### config.mk
export PLATFORM = ihp-sg13g2
export DESIGN_NAME = gesture_debouncer_flat
export DESIGN_NICKNAME = d
export VERILOG_FILES = /design/src/rtl/glove_pkg.sv /design/src/rtl/gesture_debouncer_if.sv /design/src/rtl/sync2.sv /design/src/rtl/gesture_debouncer.sv /design/src/flat_wrapper.sv
export SDC_FILE = /design/constraint.sdc
export NUM_CORES = 1
export LEC_CHECK = 0
export BUFFER_PORTS_ARGS = -buffer_cell sg13g2_buf_4
export CAP_MARGIN = 5
export CORE_MARGIN = 17
export CORE_UTILIZATION = 45
export DETAILED_ROUTE_END_ITERATION = 7
export MAX_ROUTING_LAYER = Metal4
export PLACE_DENSITY_LB_ADDON = 0.12
export SETUP_SLACK_MARGIN = 0.15
export SLEW_MARGIN = 20
export SYNTH_ARGS = -nofsm -noshare
export SYNTH_HDL_FRONTEND = slang
export SYNTH_HIERARCHICAL = 1
export SYNTH_SLANG_ARGS = --single-unit
### constraint.sdc
create_clock -name CLOCK_50 -period 2.71 [get_ports CLOCK_50]
set_clock_uncertainty 0.2 [all_clocks]
set_input_delay 0.1355 -clock CLOCK_50 [delete_from_list [all_inputs] [get_ports CLOCK_50]]
set_output_delay 0.1355 -clock CLOCK_50 [all_outputs]
set_load 0.01 [all_outputs]
### src/rtl/glove_pkg.sv
// glove_pkg: gesture FSM states, slot count and 50 MHz timing shared by debouncer and draw stage
package glove_pkg;
   typedef enum logic [1:0] {ARMED, SETTLE, OFFER, HOLD} gesture_state_t;
   localparam int CLK_HZ = 50_000_000;
   localparam int STABLE_DEFAULT = CLK_HZ / 20;
   localparam int SLOTS_DEFAULT = 5;
   function automatic logic [2:0] next_slot(input logic [2:0] s, input int slots);
      return (32'(s) >= slots) ? 3'd1 : s + 3'd1;
   endfunction
endpackage

### src/rtl/gesture_debouncer_if.sv
// gesture_debouncer_if: valid/ready gesture offer from debouncer to draw stage
interface gesture_debouncer_if;
   logic valid;
   logic ready;
   logic [4:0] gesture;
   logic [2:0] slot;
   modport master(output valid, gesture, slot, input ready);
   modport slave(input valid, gesture, slot, output ready);
endinterface

### src/rtl/sync2.sv
// sync2: two-flop synchronizer for asynchronous inputs
module sync2 #(
   parameter int WIDTH = 1
) (
   input  logic             CLOCK_50,
   input  logic             resetn,
   input  logic [WIDTH-1:0] d,
   output logic [WIDTH-1:0] q
);
   logic [WIDTH-1:0] meta;
   always_ff @(posedge CLOCK_50) begin
      if (!resetn) begin
         meta <= '0;
         q <= '0;
      end else begin
         meta <= d;
         q <= meta;
      end
   end
endmodule

### src/rtl/gesture_debouncer.sv
// gesture_debouncer: settles glove finger codes and offers each new gesture once with a display slot
module gesture_debouncer
   import glove_pkg::*;
#(
   parameter int STABLE_CYCLES = STABLE_DEFAULT,
   parameter int SLOTS = SLOTS_DEFAULT
) (
   input  logic                  CLOCK_50,
   input  logic                  resetn,
   input  logic [4:0]            finger_raw,
   output logic                  settling,
   gesture_debouncer_if.master   gif
);
   localparam int CW = (STABLE_CYCLES > 1) ? $clog2(STABLE_CYCLES) : 1;
   gesture_state_t state;
   logic [4:0] sync;
   logic [4:0] cand;
   logic [CW-1:0] cnt;
   sync2 #(.WIDTH(5)) u_sync (.CLOCK_50(CLOCK_50), .resetn(resetn), .d(finger_raw), .q(sync));
   always_ff @(posedge CLOCK_50) begin
      if (!resetn) begin
         state <= ARMED;
         gif.valid <= 1'b0;
         gif.gesture <= '0;
         gif.slot <= 3'd1;
         cand <= '0;
         cnt <= '0;
         settling <= 1'b0;
      end else begin
         case (state)
            ARMED: if (sync != '0) begin
               cand <= sync;
               cnt <= '0;
               settling <= 1'b1;
               state <= SETTLE;
            end
            SETTLE: if (sync != cand) begin
               cand <= sync;
               cnt <= '0;
            end else if (cnt == CW'(STABLE_CYCLES - 1)) begin
               settling <= 1'b0;
               // a code that settles to all-open re-arms silently
               if (cand != '0) begin
                  gif.valid <= 1'b1;
                  gif.gesture <= cand;
                  state <= OFFER;
               end else begin
                  state <= ARMED;
               end
            end else if (cnt != '1) begin
               cnt <= cnt + 1'b1;
            end
            OFFER: if (gif.ready) begin
               gif.valid <= 1'b0;
               gif.slot <= next_slot(gif.slot, SLOTS);
               state <= HOLD;
            end
            HOLD: if (sync != gif.gesture) begin
               cand <= sync;
               cnt <= '0;
               settling <= 1'b1;
               state <= SETTLE;
            end
         endcase
      end
   end
endmodule

### src/flat_wrapper.sv
// flat-port wrapper written by rule: the top's interface ports become plain ports
module gesture_debouncer_flat import glove_pkg::*;
#(
   parameter int STABLE_CYCLES = STABLE_DEFAULT,
   parameter int SLOTS = SLOTS_DEFAULT
)
  (CLOCK_50, resetn, finger_raw, settling, gif_valid, gif_gesture, gif_slot, gif_ready);
  gesture_debouncer_if gif_i ();
  input  logic CLOCK_50;
  input  logic resetn;
  input  logic [4:0] finger_raw;
  output logic settling;
  output wire logic [$bits(gif_i.valid)-1:0] gif_valid;
  output wire logic [$bits(gif_i.gesture)-1:0] gif_gesture;
  output wire logic [$bits(gif_i.slot)-1:0] gif_slot;
  input wire logic [$bits(gif_i.ready)-1:0] gif_ready;
  assign gif_valid = gif_i.valid;
  assign gif_gesture = gif_i.gesture;
  assign gif_slot = gif_i.slot;
  assign gif_i.ready = gif_ready;
  gesture_debouncer #(.STABLE_CYCLES(STABLE_CYCLES), .SLOTS(SLOTS)) u_core (.CLOCK_50(CLOCK_50), .resetn(resetn), .finger_raw(finger_raw), .settling(settling), .gif(gif_i));
endmodule
# Yosys cells after proc, flatten, opt, wreduce, memory -nomap -nowiden
# Cells that the tools add are included.
[word_totals] output_inout_bits=10 mem_bits_rw=0 rom_bits=0 regBits=49 mem_count=0 latchBits=0 in_bits=8
[op_classes] order_cmp=1 shifts=0 n_mux=28 div=0 reduce_logical=12 n_eq_ne=16 addsub=2 bitwise_logic=1 multipliers=0
[ops] operator="22-bit two-way mux" n=5
[ops] operator="22-bit case mux with 3 select lines" n=1
[ops] operator="22-bit by 1-bit adder with 22-bit output, second input constant" n=1
[ops] operator="22-bit == test, second input constant" n=1
[ops] operator="22-bit != test, second input constant" n=1
[ops] operator="5-bit AND reduction" n=4
[ops] operator="5-bit two-way mux" n=3
[ops] operator="5-bit case mux with 3 select lines" n=1
[ops] operator="2-bit two-way mux" n=6
[ops] operator="2-bit by 1-bit != test with 1-bit output, second input constant" n=5
[ops] operator="5-bit != test" n=2
[ops] operator="5-bit nonzero test" n=2
[ops] operator="1-bit two-way mux" n=8
[ops] operator="2-bit case mux with 4 select lines" n=1
[ops] operator="4-bit AND reduction" n=2
[ops] operator="2-bit == test, second input constant" n=2
[ops] operator="2-bit != test, second input constant" n=2
[ops] operator="3-bit by 1-bit adder with 3-bit output, second input constant" n=1
[ops] operator="3-bit >= comparator, second input constant" n=1
[ops] operator="3-bit two-way mux" n=1
[ops] operator="3-bit by 1-bit != test with 1-bit output, second input constant" n=1
[ops] operator="3-bit by 2-bit != test with 1-bit output, second input constant" n=1
[ops] operator="1-bit case mux with 3 select lines" n=1
[ops] operator="3-bit nonzero test" n=1
[ops] operator="other kinds (6)" n=6

# Longest topological paths before layout
# Gate-level depths: netlist of run 1.
[depth] ltp_word=5 ltp_mapped=9 ltp_nobuf=6

# Cells and area by module
# Netlist of run 1, hierarchy kept.
[by_module_without_submodules] mod="gesture_debouncer" area_each_um2=4301.8 instances=1 cells_per_inst=304 seq_area_each_um2=1910.6
[by_module_without_submodules] mod="sync2" area_each_um2=587.9 instances=1 cells_per_inst=21 seq_area_each_um2=489.9

# Least setup slack after synthesis of run 1
# No wires, ideal clock.
[synth_timing] path_kind="flip-flop to flip-flop" startpoint="register u_core.cnt[0]" endpoint="register u_core.cnt[9]" setup_slack_ns=1.072 arrival_time_ns=1.311 path_stages_with_launch=8 path_cell_list="dfrbpq_1 -> nand3_1 -> nor4_2 -> nand4_1 -> a21oi_2 -> nor2_2 -> buf_4 -> o21ai_1"
[synth_between] elab_chain_len=5
[synth_rtl] item="start: declaration" line_no="gesture_debouncer.sv:18" source="logic [CW-1:0] cnt;"
[synth_rtl] item="start signal: assignment" line_no="gesture_debouncer.sv:51" source="cnt <= cnt + 1'b1;"
[synth_rtl] item="22-bit by 1-bit adder with 22-bit output" line_no="gesture_debouncer.sv:51"
[synth_rtl] item="22-bit two-way mux" line_no="gesture_debouncer.sv:50" source="end else if (cnt != '1) begin"
[synth_rtl] item="22-bit two-way mux" line_no="gesture_debouncer.sv:40" source="end else if (cnt == CW'(STABLE_CYCLES - 1)) begin"
[synth_rtl] item="22-bit two-way mux" line_no="gesture_debouncer.sv:37" source="SETTLE: if (sync != cand) begin"
[synth_rtl] item="22-bit case mux with 3 select lines" line_no="gesture_debouncer.sv:30" source="case (state)"
# Several ways; a longest one is shown, not always the timed one. The select of a mux whose other input is x is not followed.
# A chain may end at the register's enable or synchronous reset.

# Worst setup path after layout of run 1
[layout_timing] startpoint="register u_core.cnt[0]" endpoint="register u_core.cnt[11]"
# Same word-level chain as after synthesis.

==> metrics.cfg, run 1 <==
[run_status]
status=finished clean

[power_and_ir_drop]
p_int_uw=1160
combPwrFrac=0.071
vdd_drop_max_v=0.00234
sw_frac_of_total=0.167
power_density_nw_per_um2=237
leakagePower_uw=0.315
p_sw_uw=232
pwr-share-clk=0.213
p_seq_frac=0.716
p_total_uw=1390

[detailed_routing]
drc=0
dr.pass1.iters=4
viasPerCell=5.79
drtIter0Drc=163
final_antenna_net_count=0
avgRoutedWirePerCell_um=20.7
drt-total-wl_um=8690
vias=2433

[clock_network]
cts.clk_slew.worst_paths_ps=50
cts_htree_levels=3
cts_tree=built
clock_path_buffers=2
root_buffer=buf_4
cts_resized=0
numCtsBuffers=9
cts.sinks=49
clk_latency_ps=230

[logic_synthesis]
syn_area_per_cell_um2=15.0
synthCells=325
synthDistinctLibCells=28
synth_seq_area_share=0.491
synth_seq_cells=49
synth_warnings=5
syn_area_um2=4890

[cells_and_area]
fill_cells=612
layout_common_cells=dfrbpq_1, tiehi, nand2_1
multi_input_area_um2=2290
drive_gt1_frac=0.0714
antenna_cells=0
final_area_um2=5860
area_delta_synth_final_pct=19.8
nets=423
ff_latch_area_um2=2400

[sta]
worst_pin_slew_ps=392
fmax_mhz=472
layout_min_cycle_time_ps=2120
tns_ps=0
drv_fanout=0
finalSetupViolCount=0
hold_viol=0
slew_headroom=0.844
rsz0062_at_grt=no
period_share=0.782
drv_slew=0

[critical_path]
crit_end=u_core/cnt[11]
rrSetupSlack_ps=590
critPathArrivalTime_ps=2020
critPathCaptureType=flop
cp-startpoint=u_core/cnt[0]
r2r_end=u_core/cnt[11]
criticalPathCategory=flop to flop
critPathLaunchType=flop
cp.required_ps=2610
crit_fanout=8
worstReg2RegStart=u_core/cnt[0]
r2r_cells=7

[flow_run]
max-cap-violations=0

[min_path]
hold_path_class=flop to flop

[global_routing]
grt_overflow=0
grt_pass1_wl_um=14600
grt_max_degree=9
grt_pass1_vias=2491
antenna_found_initial=0
grt_usage=0.0931

[placed_design]
gp_congestion=0.571
place_area_um2=5490
port_buffers=17
hpwl_um=6520

[floorplan]
io_pins=18
num_rows=27
die_area_um2=19100
dieWidth_um=138
core-area_um2=10600
start_util=0.462
fp.dieH_um=138
tap_cells=0

==> how the worst min path moves through the flow <==
stage	start	to	slack [ps]	cells past startpoint
6_report	u_core/u_sync/meta[3]	u_core/u_sync/q[3]	60	1
5_1_grt	u_core/u_sync/meta[2]	u_core/u_sync/q[2]	70	1
4_1_cts	u_core/u_sync/meta[3]	u_core/u_sync/q[3]	60	1
3_5_place_dp	u_core/u_sync/meta[3]	u_core/u_sync/q[3]	50	1
3_3_place_gp	u_core/u_sync/meta[3]	u_core/u_sync/q[3]	50	1
2_1_floorplan	resetn	u_core/u_sync/meta[0]	20	1
==> layer usage <==
layer,vias to the layer above,global-route usage,routed length [um]
Metal2,1082,0.164,4180
Metal5,-,-,0
Metal3,52,0.110,4170
Metal1,1299,-,-
Metal4,0,0,345
==> cells in the mapped netlist, drive strengths merged <==
cell type | count | area, um2
a21o | 3 | 38.1
a21oi | 31 | 287
a221oi | 1 | 14.5
a22oi | 5 | 54.2
and2 | 18 | 163
and3 | 6 | 76.2
and4 | 1 | 14.5
buf | 12 | 94.3
dfrbpq | 49 | 2400
inv | 16 | 87.1
nand2 | 46 | 334
nand2b | 16 | 145
nand3 | 7 | 63.5
nand4 | 12 | 131
nor2 | 18 | 134
nor2b | 3 | 27.2
nor3 | 20 | 181
nor4 | 6 | 87.1
o21ai | 36 | 327
or2 | 4 | 36.3
or3 | 5 | 63.5
or4 | 1 | 14.5
tiehi | 2 | 14.5
xnor2 | 7 | 102
==> logic make-up after synthesis <==
logic type                Yosys count  synth area share
DFF                                49             0.491
AOI/OAI and AO/OA                  76             0.147
buffers and inverters              28            0.0371
xor gates and xnor gates            7            0.0208
and+or+nand+nor                   163             0.301
other                               2           0.00297
==> flip-flops by register name, summed over array words and instances, names as in the netlist <==
name and count:
u_core/u_sync/meta 5, u_core/cand 5, u_core/gif.valid 1, u_core/gif.slot 3, u_core/gif.gesture 5, u_core/cnt 22, u_core/u_sync/q 5, u_core/settling 1
u_core/state 2
==> power by group through the flow <==
stage	logic [uW]	clock network (uW)	registers [uW]
final	98.9	295	995
after global routing	112	341	994
after CTS	98.8	311	994
after floorplan	61.1	0	1010
after global placement	86.6	0	1010
after detailed placement	87.8	0	1010
==> layout make-up <==
| type | count | area share |
|---|---|---|
| Inverter | 16 | 0.0149 |
| Clock inverter | 7 | 0.00651 |
| Clock buffer | 9 | 0.0223 |
| Multi-Input combinational cell | 246 | 0.392 |
| Sequential cell | 49 | 0.410 |
| Tie cell | 49 | 0.0607 |
| Timing Repair Buffer | 44 | 0.0942 |
==> repair_timing <==
item                                    4_1_cts  5_1_grt
endpoints found under the setup margin        0        0
setup buffers                                 0        0
endpoints found under the hold margin         7        0
hold buffers                                 12        0
==> worst max-delay path, stage by stage, from the launching register on <==
cell and delay (ps):
dfrbpq_1 260, nand3_1 250, nor4_2 320, nand4_1 280, a21oi_2 240, nor2_2 120
buf_1 180, o21ai_1 130
==> stage by stage <==
stage	hold WS (ps)	cells	setup slack (ps)	util
floorplan	22.0	372	1070	-
global placement	49.3	392	777	0.519
detailed placement	47.2	392	627	0.519
CTS	59.9	420	595	0.553
global route	68.3	420	376	0.553
finish	59.4	420	591	0.553
No activity file was read; power rests on OpenSTA's default activity.
==> run 2, diff against run 1 <==
Clock period 2.71 ns to 2.15 ns, I/O delays scaled along.
==> metrics.cfg, run 2 (same netlist as run 1, synthesis figures left out) <==
[run_status]
status=finished clean  ; unchanged

[clock_network]
clk_latency_ps=240  ; was 230 ps
root_buffer=buf_4  ; unchanged
cts_tree=built  ; unchanged
cts.sinks=49  ; unchanged
cts_resized=0  ; unchanged
numCtsBuffers=9  ; unchanged
clock_path_buffers=2  ; unchanged
cts.clk_slew.worst_paths_ps=50  ; about the same
cts_htree_levels=3  ; unchanged

[global_routing]
grt_pass1_wl_um=15200  ; was 14600 um
grt_overflow=0  ; unchanged
grt_usage=0.0952  ; was 0.0931
grt_pass1_vias=2606  ; was 2491
grt_max_degree=9  ; unchanged
antenna_found_initial=0  ; unchanged

[critical_path]
critical-path-max-stage-delay_ps=270  ; was 320 ps
rrSetupSlack_ps=300  ; was 590 ps
crit_chain=nand3_1 -> buf_1 -> nor4_2 -> nand4_1 -> a21oi_2 -> buf_1 -> nor3_1 -> o21ai_1  ; was nand3_1 -> nor4_2 -> nand4_1 -> a21oi_2 -> nor2_2 -> buf_1 -> o21ai_1
critPathArrivalTime_ps=1740  ; was 2020 ps
criticalPathCategory=flop to flop  ; unchanged
critPathCaptureType=flop  ; unchanged
cp.required_ps=2040  ; was 2610 ps
crit_fanout=8  ; unchanged
slowest_stage=dfrbpq_1  ; was nor4_2
critPathLaunchType=flop  ; unchanged
r2r_cells=8  ; was 7
cp_common_cell=buf_1

[detailed_routing]
avgRoutedWirePerCell_um=21.0  ; was 20.7 um
final_antenna_net_count=0  ; unchanged
wl_metal3_um=4260  ; was 4170 um
drtIter0Drc=135  ; was 163
top_layer_used=Metal4  ; unchanged
wl_metal4_um=148  ; was 345 um
dr.pass1.iters=4  ; unchanged
drt-total-wl_um=8970  ; was 8690 um
viasPerCell=5.75  ; was 5.79
wl_metal2_um=4560  ; was 4180 um
vias=2451  ; was 2433
drc=0  ; unchanged

[power_and_ir_drop]
vdd_drop_max_v=0.00298  ; was 0.00234 V
p_sw_uw=301  ; was 232 uW
p_total_uw=1760  ; was 1390 uW
p_seq_frac=0.713  ; was 0.716
p_int_uw=1460  ; was 1160 uW
sw_frac_of_total=0.171  ; was 0.167
combPwrFrac=0.072  ; was 0.071
leakagePower_uw=0.312  ; was 0.315 uW
pwr-share-clk=0.215  ; was 0.213
power_density_nw_per_um2=298  ; was 237 nW/um2

[cells_and_area]
nets=429  ; was 423
area_delta_synth_final_pct=21.0  ; was 19.8%
drive_gt1_frac=0.0728  ; was 0.0714
layout_common_cells=dfrbpq_1, tiehi, nand2_1  ; unchanged
top_register=u_core/cnt  ; unchanged
antenna_cells=0  ; unchanged
final_util=0.559  ; was 0.553
fill_cells=615  ; was 612
largest_reg_flops=22  ; unchanged

[sta]
fmax_mhz=541  ; was 472 MHz
drv_slew=0  ; unchanged
hold_viol=0  ; unchanged
tns_ps=0  ; unchanged
finalSetupViolCount=0  ; unchanged
hold_ws_ps=63.1  ; was 59.4 ps
slew_headroom=0.849  ; was 0.844
layout_min_cycle_time_ps=1850  ; was 2120 ps
worst_pin_slew_ps=377  ; was 392 ps
drv_fanout=0  ; unchanged
period_share=0.859  ; was 0.782
setup_slack_ps=303  ; was 591 ps
rsz0062_at_grt=no  ; unchanged

[floorplan]
start_util=0.462  ; unchanged
die_area_um2=19100  ; unchanged
num_rows=27  ; unchanged
core-area_um2=10600  ; unchanged
fp.dieH_um=138  ; unchanged
io_pins=18  ; unchanged
dieWidth_um=138  ; unchanged
tap_cells=0  ; unchanged

[placed_design]
dpl_worst_slack_ps=325  ; was 627 ps
port_buffers=17  ; unchanged
hpwl_um=6720  ; was 6520 um
gp_congestion=0.571  ; about the same

[flow_run]
max-cap-violations=0  ; unchanged

[min_path]
hold_path_class=flop to flop  ; unchanged
holdPathStages=1  ; unchanged

[run 2: changes by cell type in the layout (fill, tap and decap cells not counted)]
| cell | change |
|---|---|
| buf_1 | +5 |
| buf_8 | +1 |
[run 2: what timing repair did]
item | 4_1_cts | 5_1_grt
hold buffers | 12 | 0
setup buffers | 0 | 0
endpoints found under the hold margin | 7 | 0
[run 2: path summary, 6_finish.rpt]
check | from | endpoint
setup / recovery | u_core/cnt[0] | u_core/cnt[14]
hold / removal | u_core/u_sync/meta[3] | u_core/u_sync/q[3]
setup reg to reg | u_core/cnt[0] | u_core/cnt[14]
hold reg to reg | u_core/u_sync/meta[3] | u_core/u_sync/q[3]
[run 2: area by class of cell]
| cell class | instances | area, um2 | share of cell area |
|---|---|---|---|
| Sequential cell | 49 | 2400 | 0.406 |
| Multi-Input combinational cell | 246 | 2290 | 0.388 |
| Timing Repair Buffer | 50 | 611 | 0.103 |
| Tie cell | 49 | 356 | 0.0601 |
| Clock buffer | 9 | 131 | 0.0221 |
| Inverter | 16 | 87.1 | 0.0147 |
| Clock inverter | 7 | 38.1 | 0.00644 |
[run 2: power groups by stage]
stage	logic [uW]	registers [uW]	clock network [uW]
floorplan	77.0	1270	0
global route	145	1250	424
global placement	112	1270	0
CTS	127	1250	389
detailed placement	113	1270	0
finish	128	1250	378
[run 2: per-layer routing]
metal	up-vias	track usage
Metal5	-	-
Metal4	0	0
Metal3	43	0.116
Metal2	1095	0.163
Metal1	1313	-
[run 2: critical path, delay by kind of cell, from the launching register on]
| family | cells | cell delay (ps) |
|---|---|---|
| buffers and inverters | 2 | 310 |
| flip-flops | 1 | 270 |
| AO/OA/AOI/OAI | 2 | 270 |
| AND/OR/NAND/NOR | 4 | 650 |
[run 2: through the flow]
stage          instance area, um2  cells
6_report                     5920    426
5_1_grt                      5920    426
4_1_cts                      5920    426
3_5_place_dp                 5550    398
3_3_place_gp                 5550    398
2_1_floorplan                5230    372
==> run 3, diff against run 2 <==
Settings changed: CORE_UTILIZATION 45 to 40.
==> metrics.cfg, run 3 (same netlist as run 1, synthesis figures left out) <==
[global_routing]
antenna_found_initial=0  ; unchanged
grt_max_degree=9  ; unchanged
grt_pass1_vias=2465  ; was 2606
grt_overflow=0  ; unchanged
grt_usage=0.0877  ; was 0.0952
grt_pass1_wl_um=15200  ; about the same

[sta]
hold_ws_ps=62.8  ; was 63.1 ps
fmax_mhz=548  ; was 541 MHz
rsz0062_at_grt=no  ; unchanged
slew_headroom=0.842  ; was 0.849
layout_min_cycle_time_ps=1830  ; was 1850 ps
drv_slew=0  ; unchanged
worst_pin_slew_ps=397  ; was 377 ps
setup_slack_ps=324  ; was 303 ps
tns_ps=0  ; unchanged
period_share=0.849  ; was 0.859
finalSetupViolCount=0  ; unchanged
hold_viol=0  ; unchanged
drv_fanout=0  ; unchanged

[critical_path]
slowest_stage=dfrbpq_1  ; unchanged
cp-startpoint=u_core/cnt[0]  ; unchanged
critPathArrivalTime_ps=1740  ; about the same
r2r_cells=8  ; unchanged
crit_end=u_core/gif.gesture[4]  ; was u_core/cnt[14]
rrSetupSlack_ps=320  ; was 300 ps
critical-path-max-stage-delay_ps=250  ; was 270 ps
criticalPathCategory=flop to flop  ; unchanged
worstReg2RegStart=u_core/cnt[0]  ; unchanged
r2r_end=u_core/gif.gesture[4]  ; was u_core/cnt[14]
critPathLaunchType=flop  ; unchanged
cp_common_cell=buf_1  ; unchanged
cp.required_ps=2060  ; was 2040 ps
crit_chain=nand3_1 -> nor2_1 -> nand4_1 -> nor3_1 -> buf_1 -> buf_1 -> nand2_1 -> a21oi_1  ; was nand3_1 -> buf_1 -> nor4_2 -> nand4_1 -> a21oi_2 -> buf_1 -> nor3_1 -> o21ai_1
crit_fanout=8  ; unchanged
critPathCaptureType=flop  ; unchanged

[detailed_routing]
wl_metal3_um=4340  ; was 4260 um
dr.pass1.iters=4  ; unchanged
final_antenna_net_count=0  ; unchanged
wl_metal4_um=137  ; was 148 um
drc=0  ; unchanged
wl_metal2_um=4800  ; was 4560 um
avgRoutedWirePerCell_um=21.8  ; was 21.0 um
drt-total-wl_um=9270  ; was 8970 um
drtIter0Drc=153  ; was 135
vias=2433  ; was 2451
viasPerCell=5.71  ; was 5.75

[cells_and_area]
layout_common_cells=dfrbpq_1, tiehi, nand2_1  ; unchanged
area_delta_synth_final_pct=20.7  ; was 21.0%
drive_gt1_frac=0.0704  ; was 0.0728
fill_cells=704  ; was 615
top_register=u_core/cnt  ; unchanged
multi_input_area_um2=2290  ; unchanged
largest_reg_flops=22  ; unchanged
nets=429  ; unchanged
final_area_um2=5900  ; was 5920 um2
antenna_cells=0  ; unchanged
ff_latch_area_um2=2400  ; unchanged

[clock_network]
numCtsBuffers=9  ; unchanged
root_buffer=buf_4  ; unchanged
cts_tree=built  ; unchanged
cts.clk_slew.worst_paths_ps=50  ; about the same
clk_latency_ps=240  ; about the same
cts_htree_levels=3  ; unchanged
clock_path_buffers=2  ; unchanged
cts.sinks=49  ; unchanged

[floorplan]
num_rows=28  ; was 27
dieWidth_um=145  ; was 138 um
fp.dieH_um=145  ; was 138 um
io_pins=18  ; unchanged
start_util=0.420  ; was 0.462
core-area_um2=11600  ; was 10600 um2
die_area_um2=20900  ; was 19100 um2
tap_cells=0  ; unchanged

[run_status]
status=finished clean  ; unchanged

[placed_design]
place_area_um2=5540  ; was 5550 um2
hpwl_um=6890  ; was 6720 um
port_buffers=17  ; unchanged
gp_congestion=0.590  ; was 0.571
dpl_worst_slack_ps=350  ; was 325 ps

[min_path]
hold_path_class=flop to flop  ; unchanged

[power_and_ir_drop]
p_total_uw=1760  ; about the same
vdd_drop_max_v=0.00526  ; was 0.00298 V
power_density_nw_per_um2=298  ; about the same
leakagePower_uw=0.377  ; was 0.312 uW

[flow_run]
max-cap-violations=0  ; unchanged

==> run 3: what timing repair did <==
item                                   CTS  global route
hold buffers                            12             0
setup buffers                            0             0
endpoints found under the hold margin    9             0
setup endpoints to repair                0             0
resized for setup                        0             0
==> run 3: worst min path at each step <==
| stage | end | cells after the start | slack, ps | start |
|---|---|---|---|---|
| after floorplan | u_core/u_sync/meta[0] | 1 | -6 | resetn |
| after global placement | u_core/u_sync/q[3] | 1 | 50 | u_core/u_sync/meta[3] |
| after detailed placement | u_core/u_sync/q[3] | 1 | 50 | u_core/u_sync/meta[3] |
| after CTS | u_core/u_sync/q[3] | 1 | 60 | u_core/u_sync/meta[3] |
| after global routing | u_core/u_sync/q[4] | 1 | 70 | u_core/u_sync/meta[4] |
| final | u_core/u_sync/q[2] | 1 | 60 | u_core/u_sync/meta[2] |
==> run 3: layer usage <==
metal   vias up  track usage  share of wire
Metal1     1311            -              -
Metal2     1096        0.152           0.52
Metal3       26        0.105           0.47
Metal4        0     0.000219          0.015
Metal5        -            -              0
==> run 3: power by group <==
group | switching (uW) | internal (uW)
clock network | 211 | 164
logic | 76.6 | 50.9
registers | 10.7 | 1240
==> run 3: per-stage QoR <==
stage / utilization / instances
5_1_grt: 0.507 / 426
3_5_place_dp: 0.476 / 398
3_3_place_gp: 0.476 / 398
4_1_cts: 0.507 / 426
2_1_floorplan: - / 372
6_report: 0.507 / 426
==> run 3: worst max-delay path: cells and delay by family (launching register included) <==
family,cells,cell delay (ps)
buffers and inverters,2,320
flip-flops,1,250
AND/OR/NAND/NOR,5,850
AO/OA/AOI/OAI,1,90
==> run 3: area by class of cell <==
class	count	area share
repair buffers	50	0.101
tie cells	49	0.0603
flip-flops and latches	49	0.407
clock buffers	9	0.0221
clock inverters	7	0.00646
inverters	16	0.0148
multi-input cells	246	0.389
